File: src/rtl/mult_accum_stage_if.sv
// Handshake bundle between the multiplier wrapper side and the group accumulator.
// master drives products and output back-pressure; slave is the accumulator stage.
interface mult_accum_stage_if #(
    parameter int PROD_W = 8,
    parameter int ACC_W  = 16
);
    logic              in_valid;
    logic              in_ready;
    logic [PROD_W-1:0] in_product;
    logic              acc_clr;
    logic              out_valid;
    logic              out_ready;
    logic [ACC_W-1:0]  out_sum;
    logic              out_ovf;

    modport master (
        output in_valid, in_product, acc_clr, out_ready,
        input  in_ready, out_valid, out_sum, out_ovf
    );

    modport slave (
        input  in_valid, in_product, acc_clr, out_ready,
        output in_ready, out_valid, out_sum, out_ovf
    );
endinterface

File: src/rtl/mult_accum_stage.sv
// mult_accum_stage: sums each group of COUNT unsigned products into an ACC_W
// accumulator and hands the group sum downstream through a one-entry output
// register with valid/ready and a per-group sticky overflow flag.
module mult_accum_stage #(
    parameter int PROD_W = 8,
    parameter int ACC_W  = 16,
    parameter int COUNT  = 4
) (
    input logic             clk,
    input logic             rst_n,
    mult_accum_stage_if.slave bus
);
    localparam int CNT_W = $clog2(COUNT + 1);

    logic [ACC_W-1:0] acc;
    logic [CNT_W-1:0] cnt;
    logic             ovf_acc;

    logic             out_valid_q;
    logic [ACC_W-1:0] out_sum_q;
    logic             out_ovf_q;

    logic             in_ready;
    logic             accept;
    logic             group_end;
    logic [ACC_W-1:0] acc_base;
    logic [ACC_W-1:0] acc_n;
    logic [CNT_W-1:0] cnt_base;
    logic             ovf_base;
    logic             ovf_n;
    logic             carry;

    // Ready depends only on the output register and downstream ready, never on in_valid.
    assign in_ready = !out_valid_q || bus.out_ready;
    assign accept   = bus.in_valid && in_ready;

    // Next-sum datapath; acc_clr swaps the running state for zero so a product
    // accepted alongside it becomes the first term of a fresh group.
    always_comb begin
        acc_base  = bus.acc_clr ? '0   : acc;
        cnt_base  = bus.acc_clr ? '0   : cnt;
        ovf_base  = bus.acc_clr ? 1'b0 : ovf_acc;
        {carry, acc_n} = {1'b0, acc_base}
                       + {{(ACC_W + 1 - PROD_W){1'b0}}, bus.in_product};
        ovf_n     = ovf_base | carry;
        group_end = accept && (cnt_base == CNT_W'(COUNT - 1));
    end

    // Running group state: advance on accept, restart on group end or clear.
    always_ff @(posedge clk or negedge rst_n) begin
        if (!rst_n) begin
            acc     <= '0;
            cnt     <= '0;
            ovf_acc <= 1'b0;
        end else if (accept) begin
            if (group_end) begin
                acc     <= '0;
                cnt     <= '0;
                ovf_acc <= 1'b0;
            end else begin
                acc     <= acc_n;
                cnt     <= cnt_base + CNT_W'(1);
                ovf_acc <= ovf_n;
            end
        end else if (bus.acc_clr) begin
            acc     <= '0;
            cnt     <= '0;
            ovf_acc <= 1'b0;
        end
    end

    // Output register: load a completed group, otherwise drop valid once drained.
    always_ff @(posedge clk or negedge rst_n) begin
        if (!rst_n) begin
            out_valid_q <= 1'b0;
            out_sum_q   <= '0;
            out_ovf_q   <= 1'b0;
        end else if (group_end) begin
            out_valid_q <= 1'b1;
            out_sum_q   <= acc_n;
            out_ovf_q   <= ovf_n;
        end else if (out_valid_q && bus.out_ready) begin
            out_valid_q <= 1'b0;
        end
    end

    assign bus.in_ready  = in_ready;
    assign bus.out_valid = out_valid_q;
    assign bus.out_sum   = out_sum_q;
    assign bus.out_ovf   = out_ovf_q;
endmodule

File: src/flat_wrapper.sv
// flat-port wrapper written by rule: the top's interface ports become plain ports
module mult_accum_stage_flat 
#(
    parameter int PROD_W = 8,
    parameter int ACC_W  = 16,
    parameter int COUNT  = 4
)
  (clk, rst_n, bus_in_valid, bus_in_product, bus_acc_clr, bus_out_ready, bus_in_ready, bus_out_valid, bus_out_sum, bus_out_ovf);
  mult_accum_stage_if #(.PROD_W(PROD_W), .ACC_W(ACC_W)) bus_i ();
  input logic clk;
  input logic rst_n;
  input wire logic [$bits(bus_i.in_valid)-1:0] bus_in_valid;
  input wire logic [$bits(bus_i.in_product)-1:0] bus_in_product;
  input wire logic [$bits(bus_i.acc_clr)-1:0] bus_acc_clr;
  input wire logic [$bits(bus_i.out_ready)-1:0] bus_out_ready;
  output wire logic [$bits(bus_i.in_ready)-1:0] bus_in_ready;
  output wire logic [$bits(bus_i.out_valid)-1:0] bus_out_valid;
  output wire logic [$bits(bus_i.out_sum)-1:0] bus_out_sum;
  output wire logic [$bits(bus_i.out_ovf)-1:0] bus_out_ovf;
  assign bus_i.in_valid = bus_in_valid;
  assign bus_i.in_product = bus_in_product;
  assign bus_i.acc_clr = bus_acc_clr;
  assign bus_i.out_ready = bus_out_ready;
  assign bus_in_ready = bus_i.in_ready;
  assign bus_out_valid = bus_i.out_valid;
  assign bus_out_sum = bus_i.out_sum;
  assign bus_out_ovf = bus_i.out_ovf;
  mult_accum_stage #(.PROD_W(PROD_W), .ACC_W(ACC_W), .COUNT(COUNT)) u_core (.clk(clk), .rst_n(rst_n), .bus(bus_i));
endmodule
File: config.mk
export PLATFORM = ihp-sg13g2
export DESIGN_NAME = mult_accum_stage_flat
export DESIGN_NICKNAME = d
export VERILOG_FILES = /design/src/rtl/mult_accum_stage_if.sv /design/src/rtl/mult_accum_stage.sv /design/src/flat_wrapper.sv
export SDC_FILE = /design/constraint.sdc
export NUM_CORES = 1
export LEC_CHECK = 0
export ABC_AREA = 1
export BUFFER_PORTS_ARGS = -buffer_cell sg13g2_buf_2
export CAP_MARGIN = 20
export CELL_PAD_IN_SITES_DETAIL_PLACEMENT = 1
export CELL_PAD_IN_SITES_GLOBAL_PLACEMENT = 1
export CORE_UTILIZATION = 40
export CTS_BUF_LIST = sg13g2_buf_8
export DETAILED_ROUTE_END_ITERATION = 16
export PLACE_DENSITY = 0.77
export SLEW_MARGIN = 40
export SYNTH_ARGS = -nofsm -noshare
export SYNTH_HDL_FRONTEND = slang
export SYNTH_SLANG_ARGS = --single-unit
File: constraint.sdc
create_clock -name clk -period 1.9 [get_ports clk]
set_input_delay 0.19 -clock clk [delete_from_list [all_inputs] [get_ports clk]]
set_output_delay 0.19 -clock clk [all_outputs]
set_load 0.1 [all_outputs]
==> impl_metrics.tcl, run 1 <==
set metrics [dict create \
    period_needed_ns 1.57 \
    worstSetupStartpoint "u_core.acc[4]" \
    cts_root_buf "buf_8" \
    die_area_um2 17300 \
    r2r_cells 14 \
    synth_comb_area_leader "simple AND/OR/NAND/NOR gates" \
    rsz0062_at_grt "no" \
    cts.path.max_buffers 2 \
    dpl_cell_area_um2 3980 \
    p_comb_share_pct 31.3 \
    final_cell_area_um2 4230 \
    start_util_pct 41.1 \
    nWellTaps 0 \
    grt_start_max_net_pins 9 \
    die_x_um 132 \
    cp.required_ns 1.94 \
    setup_tns_ns 0 \
    cts_resized 0 \
    p_int_mw 1.90 \
    worstSkewPairLatency_ns 0.17 \
    h-tree-depth 3 \
    cp_cell_sequence "inv_1, o21ai_1, nand2_2, nor2_2, nand3_1, nand2_2, nand2_2, nand2_2, nand3_1, nand2_2, nand2_1, o21ai_1, nand3_1, o21ai_1" \
    switching_power_uw 986 \
    arrival_ns 1.61 \
    track_usage_pct 6.04 \
    drt-initial-drc-count 62 \
    synthesis.nets 251 \
    synth_top_area_share_pct 50.0 \
    grt_pass1_wl_mm 11.6 \
    ys_types 26 \
    setup-violations-final 0 \
    avgSynthCellArea_um2 15.7 \
    wl_metal4_um 40 \
    synth.area.mux_share_pct 2.43 \
    tightestPinTransition_ns 0.258 \
    cts_made_buffers 9 \
    dieHeight_um 132 \
    syn-cell-area_um2 3730 \
    start_kind "flip-flop" \
    ys_seq_area_share_pct 50.0 \
    worstSetupPathType "flip-flop to flip-flop" \
    viasPerCell 5.61 \
    gp_congestion 0.502 \
    cp_common_cell "nand2_2" \
    metal2_length_mm 3.88 \
    dpl.hpwl_mm 5.45 \
    rrSetupSlack_ns 0.33 \
    final_max_slew_viol_count 0 \
    wl_mm 7.05 \
    hold_class "primary input to asynchronous set/reset pin" \
    firstDrtPassIters 4 \
    drv_fanout 0 \
    reg2reg_to "u_core.bus.out_sum[13]" \
    synth_xor_area_share_pct 5.45 \
    antenna_found_initial 0 \
    numPortBuffers 31 \
    cts_setup_buffers 0 \
    fill_cells 634 \
    synthSimpleGateAreaFrac_pct 23.8 \
    power.share.clock_pct 20.2 \
    syn_inst 238 \
    multi_input_area_um2 1530 \
    path_clk_slew_ns 0.03 \
    crit_fanout 6 \
    cts_tree "built" \
    relSlewSlack_pct 89.7 \
    power_density_nw_per_um2 682 \
    core-area_um2 9070 \
    cts_sinks 38 \
    cpMaxStageDelayCell "dfrbpq_1" \
    critPathMaxStageDelay_ns 0.20 \
    synth_compound_area_share_pct 9.15 \
    finalCritPeriodShare_pct 82.6 \
    max_freq_mhz 638 \
    drv_cap 0 \
    yosysWarnings 1 \
    ir_drop_mv 8.59 \
    crit_path_end "u_core.bus.out_sum[13]" \
    status "finished, final reports clean" \
    rows 25 \
    grt_overflow 0 \
    finalClockSkew_ns 0.00278 \
    metal3_length_mm 3.12 \
    placed_cells 277 \
    r2r-start "u_core.acc[4]" \
    ys_top_cells_by_area "dfrbpq_1 50%, nand2_1 7.2%, o21ai_1 5.8%" \
    p_leak_nw 298 \
    seqPwrFrac_pct 48.5 \
    cts_hold_buf 0 \
    layout-drive-gt1-share_pct 19.8 \
    io_pins 32 \
    diodes 0 \
    final_hold_viol_count 0 \
    num-nets-final 301 \
    ant_nets 0 \
    grt_pass1_vias 1826 \
    swShare_pct 34.2 \
    end_kind "flip-flop" \
    register_area_um2 1860 \
    synth_seq_cells 38 \
    vias 1644 \
    yosysTopAreaCell "dfrbpq_1" \
    remaining_drc_errors 0 \
    area_growth_pct 13.4 \
    fin_cells 293 \
    wl_per_cell_um 24.1 \
]
[sequential cells by signal, summed over array words and instances, names as in the netlist]
name / cells
u_core.bus.out_ovf: 1
u_core.ovf_acc: 1
u_core.bus.out_valid: 1
u_core.bus.out_sum: 16
u_core.cnt: 3
u_core.acc: 16
[cell families after synthesis]
group | Yosys count
xor+xnor | 14
flops | 38
simple gates | 105
buf+inv | 39
mux | 5
compound gates | 37
[critical path: cells and delay by family (launching register included)]
family,cells,cell delay [ns]
buf+inv,1,0.04
compound gates,3,0.35
flops,1,0.20
simple gates,10,0.84
[Yosys cell counts]
master and count:
dfrbpq_1 38, nand2_1 37, inv_1 30, o21ai_1 24
nand3_1 19, nor2_1 17, a21oi_1 12, xnor2_1 10
nand2_2 9, nand2b_1 6, nor2b_1 6, mux2_1 5
nor3_1 5, xor2_1 4, buf_1 2, buf_16 2
buf_2 2, nand4_1 2, a21oi_2 1, buf_4 1
buf_8 1, inv_8 1, nor2_2 1, nor2b_2 1
nor3_2 1, or2_1 1
[final cells by class]
class / instances / share of cell area (%)
repair buffers: 47 / 9.40
flip-flops and latches: 38 / 44.1
clock inverters: 7 / 0.902
inverters: 31 / 4.47
clock buffers: 9 / 5.02
multi-input cells: 161 / 36.1
[power groups by stage]
stage	clock network [mW]	logic [mW]	registers, mW
detailed placement	0	0.910	1.41
finish	0.583	0.901	1.40
global placement	0	0.900	1.41
floorplan	0	0.203	1.92
global route	0.628	0.953	1.42
CTS	0.594	0.912	1.40
[placed cells by master (no fill, tap or decap), drive strengths merged, types with 2 or more instances in the layout]
master / instances
a21oi: 13
buf: 56
dfrbpq: 38
inv: 38
mux2: 5
nand2: 46
nand2b: 6
nand3: 19
nand4: 2
nor2: 18
nor2b: 7
nor3: 6
o21ai: 24
xnor2: 10
xor2: 4
[layer usage]
layer   global-route usage (%)  share of wire [%]
Metal5                       0                  0
Metal4                       0               0.57
Metal3                    9.14                 44
Metal2                    15.9                 55
[stage by stage]
stage	total power, mW	hold WS (ns)	utilization [%]	setup slack (ns)
floorplan	2.13	0.260	-	0.0161
global placement	2.31	0.267	43.8	0.314
detailed placement	2.32	0.288	43.8	0.270
CTS	2.91	0.245	46.6	0.341
global route	3.00	0.244	46.6	0.150
finish	2.88	0.250	46.6	0.332
[how the worst min path moves through the flow]
stage	start	endpoint	cells after the start
CTS	rst_n	u_core.bus.out_sum[8]	1
floorplan	u_core.cnt[2]	u_core.cnt[2]	2
global route	rst_n	u_core.bus.out_sum[8]	1
finish	rst_n	u_core.bus.out_sum[8]	1
global placement	u_core.cnt[2]	u_core.cnt[2]	2
detailed placement	u_core.cnt[2]	u_core.cnt[2]	2
No activity file was read; power rests on OpenSTA's default activity.
==> run 2, diff against run 1 <==
- PLACE_DENSITY: 0.77 -> 0.8
- clock period: 1.9 -> 1.3 ns (I/O delays scaled with it)
==> impl_metrics.tcl, run 2 (synthesis results as in run 1) <==
set metrics [dict create \
    rsz0062_at_grt "yes" \
    status "complete, but fails checks" \
    start_kind "flip-flop" \
    num-nets-final 360 \
    arrival_ns 1.53 \
    hold_path_depth 3 \
    relSlewSlack_pct 90.9 \
    cts_root_buf "buf_8" \
    dpl_cell_area_um2 4370 \
    register_area_um2 1870 \
    path_clk_slew_ns 0.03 \
    dpl.hpwl_mm 5.95 \
    crit_path_end "u_core.bus.out_ovf" \
    fill_cells 670 \
    drt-initial-drc-count 78 \
    rrSetupSlack_ns -0.18 \
    wl_mm 8.07 \
    track_usage_pct 6.98 \
    ant_nets 0 \
    antenna_found_initial 0 \
    layout_common_cells "60 x buf_1, 40 x buf_2, 36 x dfrbpq_1" \
    firstDrtPassIters 4 \
    grt_pass1_wl_mm 13.5 \
    finalClockSkew_ns 0.00387 \
    start_util_pct 41.1 \
    final_max_slew_viol_count 0 \
    remaining_drc_errors 0 \
    p_leak_nw 256 \
    r2r_cells 15 \
    fin_util_pct 53.0 \
    grt_start_max_net_pins 9 \
    mostFrequentLayoutCell "buf_1" \
    final_hold_viol_count 0 \
    cp.required_ns 1.35 \
    h-tree-depth 3 \
    violations "negative setup slack" \
    area_growth_pct 28.9 \
    grt_pass1_vias 2085 \
    rows 25 \
    place_worst_setup_slack_ns -0.231 \
    io_pins 32 \
    cts_tree "built" \
    nWellTaps 0 \
    end_kind "flip-flop" \
    setup-violations-final 21 \
    numPortBuffers 31 \
    tightestPinTransition_ns 0.229 \
    worstSkewPairLatency_ns 0.17 \
    finalCritPeriodShare_pct 114 \
    core-area_um2 9070 \
    dieHeight_um 132 \
    wl_per_cell_um 22.9 \
    hold_ws_ns 0.190 \
    cts_sinks 38 \
    hold_class "primary input to flip-flop" \
    cts.path.max_buffers 2 \
    diodes 0 \
    drv_fanout 0 \
    worstSetupStartpoint "u_core.acc[4]" \
    final_cell_area_um2 4800 \
    finalWorstSetupSlack_ns -0.184 \
    crit_fanout 6 \
    vias 1922 \
    ir_drop_mv 8.22 \
    max_freq_mhz 674 \
    layout-drive-gt1-share_pct 25.6 \
    reg2reg_to "u_core.bus.out_ovf" \
    cts_hold_buf 0 \
    grt_overflow 0 \
    worstSetupPathType "flip-flop to flip-flop" \
    die_x_um 132 \
    die_area_um2 17300 \
    cts_made_buffers 9 \
    gp_congestion 0.470 \
    r2r-start "u_core.acc[4]" \
    period_needed_ns 1.48 \
    drv_cap 0 \
    power_density_nw_per_um2 900 \
    viasPerCell 5.46 \
    multi_input_area_um2 1580 \
]
==> run 2: changes by cell type in the layout (fill, tap and decap cells not counted), sizes merged <==
cell,previous run,this run
buf,56,115
==> run 2: timing repair <==
| item | CTS | global route |
|---|---|---|
| pin swaps | 12 | 15 |
| setup buffers | 17 | 11 |
| setup endpoints to repair | 18 | 29 |
| gates resized for setup | 7 | 14 |
==> run 2: critical path, cell delays in order, from the launching register on <==
cell and delay [ns]:
dfrbpq_2 0.19, inv_2 0.03, o21ai_1 0.13, nand2_2 0.09, nor2_2 0.05, nand3_1 0.10
nand2_2 0.05, nand2_2 0.05, nand2_2 0.04, nand3_1 0.10, nand2_2 0.11, nand3_1 0.10
buf_4 0.10, nor3_2 0.09, nor3_1 0.06, nor2b_1 0.06
==> run 2: per-stage QoR <==
step | power, mW | instances | setup TNS (ns)
floorplan | 3.12 | 238 | -16.32
global placement | 3.42 | 322 | -1.69
detailed placement | 3.44 | 322 | -3.33
CTS | 4.35 | 355 | -2.10
global route | 4.50 | 352 | -5.90
finish | 4.32 | 352 | -2.74
==> run 2: how the worst min path moves through the flow <==
stage / start / to / slack, ns
floorplan: rst_n / u_core.acc[0] / 0.23
global placement: u_core.cnt[2] / u_core.cnt[2] / 0.27
detailed placement: u_core.cnt[2] / u_core.cnt[2] / 0.28
CTS: bus_out_ready / u_core.bus.out_valid / 0.18
global route: rst_n / u_core.bus.out_sum[7] / 0.20
finish: bus_out_ready / u_core.bus.out_valid / 0.19
==> run 2: layer usage <==
| metal | up-vias | part of all wire [%] | routed length, um | GRT usage [%] |
|---|---|---|---|---|
| Metal1 | 1017 | - | - | - |
| Metal3 | 18 | 41 | 3310 | 9.97 |
| Metal5 | - | 0 | 0 | 0 |
| Metal4 | 0 | 1.2 | 94 | 0 |
| Metal2 | 887 | 58 | 4670 | 19.2 |
==> run 2: power breakdown <==
group	internal, mW	switching, mW	total [mW]
clock network	0.524	0.338	0.862
registers	1.96	0.0825	2.04
logic	0.345	1.07	1.42
==> run 2: layout make-up <==
class                   instances  area share (%)
repair buffers                106            19.0
multi-input cells             161            32.9
inverters                      31            4.08
flip-flops and latches         38            38.8
clock buffers                   9            4.42
clock inverters                 7           0.793
==> run 3, diff against run 2 <==
- ABC_AREA: 1 -> 0
- PLACE_DENSITY: 0.8 -> 0.79
==> impl_metrics.tcl, run 3 <==
set metrics [dict create \
    status "complete, but fails checks" \
    violations "negative setup slack" \
    viasPerCell 6.02 \
    die_x_um 141 \
    cts_made_buffers 9 \
    rows 27 \
    layout-drive-gt1-share_pct 19.7 \
    ys_seq_area_share_pct 41.7 \
    cts_tree "built" \
    synthesis.nets 310 \
    reg2reg_to "u_core.bus.out_sum[6]" \
    rsz0062_at_grt "yes" \
    finalClockSkew_ns 0.00526 \
    nWellTaps 0 \
    wl_per_cell_um 24.7 \
    track_usage_pct 7.45 \
    synth_seq_cells 38 \
    fin_cells 426 \
    setup-violations-final 28 \
    hold_class "primary input to asynchronous set/reset pin" \
    rrSetupSlack_ns -0.22 \
    grt_pass1_vias 2660 \
    start_kind "flip-flop" \
    io_pins 32 \
    ir_drop_mv 10.4 \
    ant_nets 0 \
    start_util_pct 41.6 \
    power_density_nw_per_um2 722 \
    cts_root_buf "buf_8" \
    synthFlopType "dfrbpq_1" \
    dpl.hpwl_mm 7.83 \
    hold_ws_ns 0.198 \
    place_worst_setup_slack_ns -0.252 \
    r2r_cells 11 \
    antenna_found_initial 0 \
    cpMaxStageDelayCell "dfrbpq_2" \
    dpl_cell_area_um2 5170 \
    tightestPinTransition_ns 0.273 \
    period_needed_ns 1.52 \
    worstSkewPairLatency_ns 0.18 \
    ys_top_cells_by_area "dfrbpq_1 42%, o21ai_1 9.5%, nand2_1 7.6%" \
    path_clk_slew_ns 0.03 \
    drt-initial-drc-count 206 \
    finalCritPeriodShare_pct 117 \
    layout_common_cells "88 x buf_1, 47 x o21ai_1, 44 x buf_2" \
    drv_fanout 0 \
    cp_common_cell "o21ai_1" \
    synth_common_cells "47 x nand2_1, 47 x o21ai_1, 38 x dfrbpq_1" \
    total_power_mw 4.06 \
    max_freq_mhz 660 \
    wl_mm 10.5 \
    critPathMaxStageDelay_ns 0.19 \
    end_kind "flip-flop" \
    drv_cap 0 \
    area_growth_pct 25.9 \
    ys_types 32 \
    grt_pass1_wl_mm 16.8 \
    yosysWarnings 1 \
    r2r-start "u_core.acc[0]" \
    num-nets-final 439 \
    fill_cells 812 \
    h-tree-depth 3 \
    arrival_ns 1.57 \
    syn_inst 297 \
    relSlewSlack_pct 89.1 \
    remaining_drc_errors 0 \
    die_area_um2 19800 \
    p_leak_nw 297 \
    dieHeight_um 141 \
    final_hold_viol_count 0 \
    avgSynthCellArea_um2 15.0 \
    cts_hold_buf 0 \
    worstSetupPathType "flip-flop to flip-flop" \
    final_max_slew_viol_count 0 \
    cp_cell_sequence "buf_1, and3_1, a221oi_1, buf_2, buf_1, o21ai_1, a21oi_1, o21ai_1, xor2_1, xor2_1, o21ai_1" \
    placed_cells 400 \
    diodes 0 \
    vias 2564 \
    numPortBuffers 31 \
    syn-cell-area_um2 4470 \
    mostFrequentLayoutCell "buf_1" \
    grt_overflow 0 \
    synth_top_area_share_pct 41.7 \
    cts_sinks 38 \
    core-area_um2 10700 \
    finalWorstSetupSlack_ns -0.216 \
    yosysTopAreaCell "dfrbpq_1" \
    cts.path.max_buffers 2 \
    grt_start_max_net_pins 9 \
    crit_fanout 6 \
    gp_congestion 0.467 \
    cp.required_ns 1.35 \
    final_cell_area_um2 5620 \
    firstDrtPassIters 4 \
]
## run 3: final cells by class
| cell class | instances | area [um^2] | share of cell area, % |
|---|---|---|---|
| clock buffer | 9 | 212 | 3.77 |
| clock inverter | 2 | 10.9 | 0.194 |
| inverter | 11 | 59.9 | 1.06 |
| multi-input combinational | 232 | 2400 | 42.6 |
| sequential | 38 | 1870 | 33.2 |
| timing repair buffer | 134 | 1080 | 19.1 |
## run 3: worst max-delay path: cells and delay by family (launching register included)
kind	cells	cell delay [ns]
AO/OA/AOI/OAI	5	0.45
XOR/XNOR	2	0.34
buffers and inverters	3	0.28
flip-flops	1	0.19
AND/OR/NAND/NOR	1	0.14
## run 3: worst max-delay path by stage
stage	to	slack (ns)	startpoint	cells past startpoint
floorplan	u_core.bus.out_sum[11]	-0.29	u_core.bus.out_valid	7
finish	u_core.bus.out_sum[6]	-0.22	u_core.acc[0]	11
global route	u_core.acc[14]	-0.32	u_core.acc[4]	9
detailed placement	u_core.bus.out_sum[6]	-0.25	bus_in_product[0]	10
CTS	u_core.bus.out_sum[15]	-0.20	u_core.acc[0]	9
global placement	u_core.bus.out_sum[6]	-0.22	bus_in_product[0]	10
## run 3: what timing repair did
action,CTS,global route
endpoints found under the setup margin,28,28
pin swaps,24,14
setup buffers,11,7
endpoints found under the hold margin,0,0
gates resized for setup,19,12
## run 3: stage by stage
step                      TNS (ns)  util (%)
after detailed placement     -5.28      48.2
after CTS                    -3.57      51.7
after global placement       -4.07      48.2
final                        -3.68      52.4
after global routing         -6.98      52.4
after floorplan              -9.28         -
## run 3: cells by family after synthesis
group                     share of synthesized area [%]
xor gates and xnor gates                           8.77
AOI/OAI and AO/OA                                  18.6
muxes                                             0.812
and+or+nand+nor                                    23.4
buffers and inverters                              6.82
DFF                                                41.7
## run 3: layer usage
metal	vias to the layer above	track usage, %	wire length (um)
Metal3	53	11.1	4390
Metal1	1320	-	-
Metal2	1191	19.8	5840
Metal5	-	0	0
Metal4	0	0	286
## run 3: report_power, final
group | switching (mW) | total [mW] | internal, mW
combinational | 0.883 | 1.29 | 0.405
sequential | 0.0837 | 1.93 | 1.85
clock | 0.333 | 0.845 | 0.512
